`src/rtl/uart_pkg.sv`:
```
// Shared definitions for the UART transmit path: FSM states, frame levels and default timing.
package uart_pkg;

  typedef enum logic [2:0] {
    IDLE,
    START,
    DATA,
    PARITY,
    STOP
  } state_t;

  localparam int   DATA_BITS            = 8;
  localparam logic IDLE_LEVEL           = 1'b1;
  localparam logic START_LEVEL          = 1'b0;
  localparam int   CLKS_PER_BIT_DEFAULT = 434;

endpackage

```
`src/rtl/uart_tx_fifo_byte_fifo.sv`:
```
// byte_fifo: synchronous circular byte buffer with occupancy count; read data is the
// current head, so a pop consumes the byte already presented on dout.
module byte_fifo #(
  parameter int  DEPTH = 16,
  localparam int PTR_W = $clog2(DEPTH)
) (
  input  logic           clock,
  input  logic           n_reset,
  input  logic           push,
  input  logic           pop,
  input  logic [7:0]     din,
  output logic [7:0]     dout,
  output logic           full,
  output logic           empty,
  output logic [PTR_W:0] level
);

  logic [7:0]       r_mem [DEPTH];
  logic [PTR_W-1:0] r_wr_ptr;
  logic [PTR_W-1:0] r_rd_ptr;
  logic [PTR_W:0]   r_count;
  logic             w_do_push;
  logic             w_do_pop;

  // Guard here as well so the buffer can never be corrupted by a careless caller.
  assign w_do_push = push && !full;
  assign w_do_pop  = pop && !empty;

  always_ff @(posedge clock) begin
    if (!n_reset) begin
      r_wr_ptr <= '0;
      r_rd_ptr <= '0;
      r_count  <= '0;
    end else begin
      if (w_do_push) r_wr_ptr <= r_wr_ptr + PTR_W'(1);
      if (w_do_pop)  r_rd_ptr <= r_rd_ptr + PTR_W'(1);
      case ({w_do_push, w_do_pop})
        2'b10:   r_count <= r_count + (PTR_W+1)'(1);
        2'b01:   r_count <= r_count - (PTR_W+1)'(1);
        default: r_count <= r_count;
      endcase
    end
  end

  always_ff @(posedge clock) begin
    if (w_do_push) r_mem[r_wr_ptr] <= din;
  end

  assign dout  = r_mem[r_rd_ptr];
  assign full  = (r_count == (PTR_W+1)'(DEPTH));
  assign empty = (r_count == '0);
  assign level = r_count;

endmodule

```
`src/rtl/uart_tx_fifo.sv`:
```
// UART transmitter with byte FIFO: 8N1 frames, or 8E1 when UART_TX_PARITY_EN is defined.
// Back-to-back frames are separated by a single IDLE clock in which the next byte is popped.
module uart_tx_fifo
  import uart_pkg::*;
#(
  parameter int  CLKS_PER_BIT = CLKS_PER_BIT_DEFAULT,
  parameter int  FIFO_DEPTH   = 16,
  localparam int PTR_W        = $clog2(FIFO_DEPTH)
) (
  input  logic           clock,
  input  logic           n_reset,
  input  logic           wr_en,
  input  logic [7:0]     wr_data,
  input  logic           clr_ovf,
  output logic           tx,
  output logic           busy,
  output logic           full,
  output logic           empty,
  output logic [PTR_W:0] level,
  output logic           overflow
);

  localparam int                BAUD_W    = $clog2(CLKS_PER_BIT);
  localparam logic [BAUD_W-1:0] BAUD_LAST = BAUD_W'(CLKS_PER_BIT - 1);
  localparam int                BIT_W     = $clog2(DATA_BITS);
  localparam logic [BIT_W-1:0]  BIT_LAST  = BIT_W'(DATA_BITS - 1);

  state_t            r_state,  w_state_next;
  logic [BAUD_W-1:0] r_baud,   w_baud_next;
  logic [BIT_W-1:0]  r_bit,    w_bit_next;
  logic [7:0]        r_shift,  w_shift_next;
  logic              r_tx,     w_tx_next;
  logic              r_overflow;
  logic              w_pop;
  logic              w_drop;
  logic              w_bit_end;
  logic [7:0]        w_dout;
`ifdef UART_TX_PARITY_EN
  logic              r_parity, w_parity_next;
`endif

  byte_fifo #(
    .DEPTH (FIFO_DEPTH)
  ) u_fifo (
    .clock   (clock),
    .n_reset (n_reset),
    .push    (wr_en),
    .pop     (w_pop),
    .din     (wr_data),
    .dout    (w_dout),
    .full    (full),
    .empty   (empty),
    .level   (level)
  );

  assign w_pop     = (r_state == IDLE) && !empty;
  assign w_drop    = wr_en && full;
  assign w_bit_end = (r_baud == BAUD_LAST);

  always_comb begin
    w_state_next = r_state;
    w_baud_next  = r_baud + BAUD_W'(1);
    w_bit_next   = r_bit;
    w_shift_next = r_shift;
`ifdef UART_TX_PARITY_EN
    w_parity_next = r_parity;
`endif
    case (r_state)
      IDLE: begin
        w_baud_next = '0;
        if (!empty) begin
          w_state_next = START;
          w_shift_next = w_dout;
          w_bit_next   = '0;
`ifdef UART_TX_PARITY_EN
          w_parity_next = ^w_dout;
`endif
        end
      end
      START: begin
        if (w_bit_end) begin
          w_state_next = DATA;
          w_baud_next  = '0;
        end
      end
      DATA: begin
        if (w_bit_end) begin
          w_baud_next = '0;
          if (r_bit == BIT_LAST) begin
`ifdef UART_TX_PARITY_EN
            w_state_next = PARITY;
`else
            w_state_next = STOP;
`endif
          end else begin
            w_bit_next   = r_bit + BIT_W'(1);
            w_shift_next = r_shift >> 1;
          end
        end
      end
`ifdef UART_TX_PARITY_EN
      PARITY: begin
        if (w_bit_end) begin
          w_state_next = STOP;
          w_baud_next  = '0;
        end
      end
`endif
      STOP: begin
        if (w_bit_end) begin
          w_state_next = IDLE;
          w_baud_next  = '0;
        end
      end
      default: begin
        w_state_next = IDLE;
        w_baud_next  = '0;
      end
    endcase

    // The pin level follows the state being entered, so tx changes on the transition edge.
    case (w_state_next)
      START:   w_tx_next = START_LEVEL;
      DATA:    w_tx_next = w_shift_next[0];
`ifdef UART_TX_PARITY_EN
      PARITY:  w_tx_next = w_parity_next;
`endif
      default: w_tx_next = IDLE_LEVEL;
    endcase
  end

  always_ff @(posedge clock) begin
    if (!n_reset) begin
      r_state    <= IDLE;
      r_baud     <= '0;
      r_bit      <= '0;
      r_shift    <= '0;
      r_tx       <= IDLE_LEVEL;
      r_overflow <= 1'b0;
`ifdef UART_TX_PARITY_EN
      r_parity   <= 1'b0;
`endif
    end else begin
      r_state <= w_state_next;
      r_baud  <= w_baud_next;
      r_bit   <= w_bit_next;
      r_shift <= w_shift_next;
      r_tx    <= w_tx_next;
`ifdef UART_TX_PARITY_EN
      r_parity <= w_parity_next;
`endif
      if (w_drop)       r_overflow <= 1'b1;
      else if (clr_ovf) r_overflow <= 1'b0;
    end
  end

  assign tx       = r_tx;
  assign busy     = (r_state != IDLE);
  assign overflow = r_overflow;

endmodule

```
`config.mk`:
```
export PLATFORM = ihp-sg13g2
export DESIGN_NAME = uart_tx_fifo
export DESIGN_NICKNAME = d
export VERILOG_FILES = /design/src/rtl/uart_pkg.sv /design/src/rtl/uart_tx_fifo_byte_fifo.sv /design/src/rtl/uart_tx_fifo.sv
export SDC_FILE = /design/constraint.sdc
export NUM_CORES = 1
export LEC_CHECK = 0
export BUFFER_PORTS_ARGS = -buffer_cell sg13g2_buf_2
export CORE_ASPECT_RATIO = 0.9
export CORE_UTILIZATION = 60
export DETAILED_ROUTE_END_ITERATION = 6
export GPL_TIMING_DRIVEN = 1
export HOLD_SLACK_MARGIN = 0.08
export PLACE_DENSITY = 0.81
export SYNTH_ARGS = -nofsm -noshare
export SYNTH_HDL_FRONTEND = slang
export SYNTH_SLANG_ARGS = --single-unit
```
`constraint.sdc`:
```
create_clock -name clock -period 1.7 [get_ports clock]
set_input_delay 0.34 -clock clock [delete_from_list [all_inputs] [get_ports clock]]
set_output_delay 0.34 -clock clock [all_outputs]
set_load 0.01 [all_outputs]
```
==> flow_summary.toml, run 1 <==
[logic_synthesis]
synth.distinct_cells = 36
synthesis.instances = 601
synth.avg_cell_area_um2 = 24.3
synth_top_flop_cell = "dfrbpq_1"
yosysWarnings = 1
synthesis.area_um2 = 14600
ys_seq_area_frac = 0.570
synth_seq_cells = 170

[setup_path]
startpoint_type = "flop"
crit_path_max_fanout = 8
rr_worst_depth = 7
critPathKind = "reg -> reg"
rrSetupSlack_ns = 0.14
worstReg2RegStart = "u_fifo.level[1]"
end_kind = "flop"
required_ns = 1.95
worstPathArrival_ns = 1.81
worstReg2RegEnd = "u_fifo.r_mem[14][7]"

[cts]
clk_pin_slew_ns = 0.03
htree_levels = 5
root_buffer = "buf_8"
clock-sinks = 170
clockBufferDepth = 3
numCtsBuffers = 49
hold_buffers = 0
clk_latency_ns = 0.37
cts_tree = "built"

[sta]
rsz0062_at_grt = "no"
hold_viol = 0
drv_slew = 0
drv_fanout = 1
finalSetupTns_ns = 0
min_period_ns = 1.56
fmax_mhz = 640
worst_pin_slew_ns = 0.367
finalCritPeriodShare = 0.919
setup_viol = 0
maxSlewHeadroom = 0.854
finalClockSkew_ns = 0.00756
fin_hold_ws_ns = 0.193
setup_slack_ns = 0.138

[global_routing]
grt_max_degree = 17
antenna_found_initial = 0
grt-ovfl-total = 0
grtUsageTotal = 0.0951
grt_pass1_vias = 5480
grt_first_pass_wirelength_um = 39500

[finish]
drive_gt1_frac = 0.115
final_area_um2 = 17400
stdcell_count = 845
syn_to_final_growth_pct = 19.1
diodes = 0
final_nets = 849
final-seq-area_um2 = 8330
fill_cells = 902
multi_input_area_um2 = 5580
post-route-util = 0.738

[worst_hold_path]
holdCritStartpoint = "wr_data[7]"
holdPathEnd = "u_fifo.r_mem[0][7]"
hp-class = "in -> reg"
hold-path-cell-count = 2

[place]
dp_slack_ns = 0.165
dp_hpwl_um = 17600
dp.cells = 788
port_buffers = 21
gp_congestion = 0.452
dpl_cell_area_um2 = 15900

[drt]
ant_nets = 0
wl_um = 24800
wl_per_cell_um = 29.4
drt_iter0_markers = 279
viasPerCell = 6.02
dr.pass1.iters = 4
drcViolationCount = 0
via_count = 5084

[die]
start_util = 0.620
dieHeight_um = 183
num_rows = 38
dieArea_um2 = 36500
pin_count = 22
die-width_um = 200
nWellTaps = 0
core_um2 = 23600

[power]
leakage_nw = 518
powerDensity_nw_per_um2 = 679
ir_drop_uv = 9850
total_power_mw = 11.8

[outcome]
violations = "fanout limit"
run_status = "finished, violations left"

[flow_run]
drv_cap = 0
-- timing repair --
action,4_1_cts,5_1_grt
setup endpoints to repair,0,8
setup buffers,0,0
resized for setup,0,3
-- metal layers --
| layer | track usage | routed length [um] | up-vias |
|---|---|---|---|
| Metal3 | 0.146 | 10700 | 122 |
| Metal5 | 0 | 0 | - |
| Metal1 | - | - | 2627 |
| Metal4 | 0.00108 | 770 | 0 |
| Metal2 | 0.242 | 13400 | 2335 |
-- cell usage after synthesis, types with 2 or more instances --
library cell / count / area [um2]
a21o_1: 2 / 25.4
dfrbpq_1: 170 / 8330
nand2_1: 19 / 138
a22oi_1: 12 / 130
nor2b_2: 2 / 25.4
nor4_1: 2 / 21.8
nand3_1: 20 / 181
mux2_1: 133 / 2410
a21oi_1: 16 / 145
mux4_1: 34 / 1300
o21ai_1: 7 / 63.5
buf_2: 19 / 172
and2_1: 7 / 63.5
buf_1: 30 / 218
nor3_2: 2 / 32.7
nor2_1: 34 / 247
nand3b_1: 5 / 63.5
nand4_1: 12 / 131
buf_4: 8 / 116
xor2_1: 9 / 131
nor3_1: 7 / 63.5
or3_1: 2 / 25.4
xnor2_1: 9 / 131
and4_1: 3 / 43.5
buf_8: 4 / 94.3
nor2b_1: 12 / 109
inv_1: 12 / 65.3
-- logic make-up (layout without fill, tap and decap cells) --
| logic type | count (synthesis) | in the layout | share of synthesized area |
|---|---|---|---|
| buf+inv | 74 | 149 | 0.0486 |
| flops | 170 | 170 | 0.570 |
| other cells | 1 | 170 | 0.000496 |
| simple gates | 133 | 133 | 0.0838 |
| compound gates | 38 | 38 | 0.0259 |
| xor+xnor | 18 | 18 | 0.0179 |
| mux | 167 | 167 | 0.254 |
-- registers in the layout, indices dropped and copies added (netlist names), named ones only --
signal           count
r_shift              8
u_fifo.r_wr_ptr      4
u_fifo.r_mem       128
u_fifo.r_rd_ptr      4
r_baud               9
r_bit                3
r_state              3
tx                   1
u_fifo.level         5
overflow             1
-- worst max path at each step --
stage / start / endpoint / cells past startpoint / slack [ns]
3_5_place_dp: wr_en / u_fifo.r_mem[15][6] / 6 / 0.16
6_report: u_fifo.level[1] / u_fifo.r_mem[14][7] / 7 / 0.14
5_1_grt: u_fifo.level[1] / u_fifo.r_mem[14][7] / 7 / 0.01
4_1_cts: u_fifo.level[1] / u_fifo.r_mem[0][2] / 7 / 0.15
3_3_place_gp: wr_en / u_fifo.r_mem[15][4] / 6 / 0.19
2_1_floorplan: u_fifo.level[0] / u_fifo.r_mem[12][0] / 8 / 0.47
-- worst max-delay path: stages (launching register included) --
cell      delay [ns]
dfrbpq_1        0.25
or3_2           0.16
o21ai_1         0.08
buf_1           0.16
nor3_2          0.21
nor2b_1         0.18
buf_2           0.20
mux2_1          0.20
-- layout by cell type (no fill, tap or decap), types with 16 or more instances in the layout --
| cell | synthesis | routed |
|---|---|---|
| mux2_1 | 133 | 133 |
| buf_16 | 1 | 16 |
| buf_2 | 19 | 35 |
| nand3_1 | 20 | 20 |
| nand2_1 | 19 | 17 |
| buf_1 | 30 | 41 |
| buf_8 | 4 | 33 |
| a21oi_1 | 16 | 16 |
| mux4_1 | 34 | 34 |
| nor2_1 | 34 | 34 |
| inv_1 | 12 | 22 |
| dfrbpq_1 | 170 | 170 |
| tiehi | 1 | 170 |
-- report_power, final --
| part | switching (mW) | internal, mW |
|---|---|---|
| logic | 0.696 | 0.709 |
| clock network | 1.31 | 2.81 |
| registers | 0.228 | 6.06 |
-- cell type report --
cell class                      count  share of cell area
Tie cell                          170              0.0709
Timing Repair Buffer               78              0.0370
Multi-Input combinational cell    356               0.321
Sequential cell                   170               0.478
Inverter                           12             0.00375
Clock inverter                     10             0.00313
Clock buffer                       49              0.0864
(Power assumes the default switching activity.)
==> inputs of run 2 (changes only) <==
CORE_ASPECT_RATIO = 0.75   (was 0.9)
RECOVER_POWER = 25   (was unset)
==> run 2 against run 1 <==
The run still ends with fanout limit unresolved. Non-clock buffer count is 4 lower. Combinational power hardly changed. Clock power hardly changed. Largest power group unchanged. Routed wire length is 2.2% lower. Sequential share of layout area hardly changed. Fmax is 0.71% lower. Hold slack worse by 0.0089 ns. Power is 0.35% lower. Critical path depth is 3 lower. Cell area hardly changed.
==> flow_summary.toml, run 2 (synthesis gave the netlist of run 1 again) <==
[cts]
root_buffer = "buf_8"
htree_levels = 5
hold_buffers = 0
clock-sinks = 170
clk_latency_ns = 0.37
clk_pin_slew_ns = 0.03
numCtsBuffers = 49
cts_tree = "built"
clockBufferDepth = 3

[setup_path]
startpoint_type = "flop"
end_kind = "primary output"
worstPathArrival_ns = 1.23
required_ns = 1.36
crit_path_max_fanout = 7
critPathKind = "reg -> out"

[outcome]
violations = "fanout limit"
run_status = "finished, violations left"

[global_routing]
grt_pass1_vias = 5487
grt.metal4_usage = 0.000362
grtUsagemetal2 = 0.215
grt-ovfl-total = 0
grtUsageTotal = 0.0922
antenna_found_initial = 0
use_metal3 = 0.158
grt_first_pass_wirelength_um = 38400
busiest_layer = "Metal2"
grt_max_degree = 17

[power]
total_power_mw = 11.8
leakage_nw = 529
powerDensity_nw_per_um2 = 676
ir_drop_uv = 12200

[finish]
diodes = 0
largestRegisters = "u_fifo.r_mem x128, r_baud x9, r_shift x8"
largest_reg_flops = 128
regMostFlops = "u_fifo.r_mem"
final_cell_mix = "dfrbpq_1 (170), tiehi (170), mux2_1 (133)"
syn_to_final_growth_pct = 19.1
drive_gt1_frac = 0.0987
final_nets = 845
post-route-util = 0.733
stdcell_count = 841

[drt]
wl_metal3_um = 11500
metal2_length_um = 12400
viasPerCell = 6.00
wl_per_cell_um = 28.8
wl_um = 24300
dr.pass1.iters = 4
ant_nets = 0
via_count = 5046
drt_iter0_markers = 205
drcViolationCount = 0
wl_metal4_um = 424

[sta]
drv_slew = 0
maxSlewHeadroom = 0.832
finalCritPeriodShare = 0.925
worst_pin_slew_ns = 0.421
finalSetupTns_ns = 0
finalClockSkew_ns = 0.00538
hold_viol = 0
rsz0062_at_grt = "no"
setup_viol = 0
drv_fanout = 1
min_period_ns = 1.57
fmax_mhz = 636

[die]
dieHeight_um = 170
start_util = 0.616
dieArea_um2 = 36600
core_um2 = 23800
pin_count = 22
num_rows = 35
nWellTaps = 0
die-width_um = 215

[place]
gp_congestion = 0.467
port_buffers = 21
dp_hpwl_um = 17400
dp.cells = 782

[flow_run]
drv_cap = 0

[worst_hold_path]
hp-class = "in -> reg"
## run 2: cell count changes in the layout (fill, tap and decap cells not counted), sizes merged
cell / change
buf: -4
## run 2: path summary, 6_finish.rpt
path / startpoint / endpoint / slack [ns] / cells past startpoint
hold reg to reg: r_bit[2] / r_bit[2] / 0.29 / 2
hold / removal: wr_data[7] / u_fifo.r_mem[8][7] / 0.18 / 2
setup / recovery: u_fifo.level[0] / empty / 0.13 / 4
setup reg to reg: u_fifo.level[1] / u_fifo.r_mem[9][3] / 0.13 / 5
## run 2: worst max-delay path: stages, from the launching register on
cell	delay, ns
dfrbpq_1	0.18
buf_1	0.15
nor4_2	0.26
and2_1	0.17
buf_2	0.10
## run 2: where the power goes
part / internal (mW) / switching [mW] / total [mW]
combinational: 0.690 / 0.691 / 1.38
sequential: 6.06 / 0.225 / 6.28
clock: 2.81 / 1.30 / 4.11
total: 9.55 / 2.22 / 11.8
## run 2: routing by layer
| metal | part of all wire | up-vias |
|---|---|---|
| Metal5 | 0 | - |
| Metal4 | 0.017 | 0 |
| Metal3 | 0.47 | 79 |
| Metal2 | 0.51 | 2343 |
| Metal1 | - | 2624 |
## run 2: cell type report
class / instances / area (um2)
fillers: 925 / 6340
multi-input cells: 356 / 5570
tie cells: 170 / 1230
flip-flops and latches: 170 / 8330
clock inverters: 10 / 54.4
repair buffers: 74 / 657
clock buffers: 49 / 1500
inverters: 12 / 65.3
## run 2: repair_timing
item | in CTS | in global routing
gates resized for setup | 0 | 1
setup buffers | 0 | 1
setup endpoints to repair | 0 | 10
## run 2: per-stage QoR
stage / instance area, um2 / setup WS [ns] / hold WS, ns
4_1_cts: 17400 / 0.0572 / 0.167
6_report: 17400 / 0.127 / 0.184
2_1_floorplan: 15800 / 0.467 / 0.266
5_1_grt: 17400 / 0.0149 / 0.170
3_3_place_gp: 15900 / 0.119 / 0.279
3_5_place_dp: 15900 / 0.0691 / 0.282
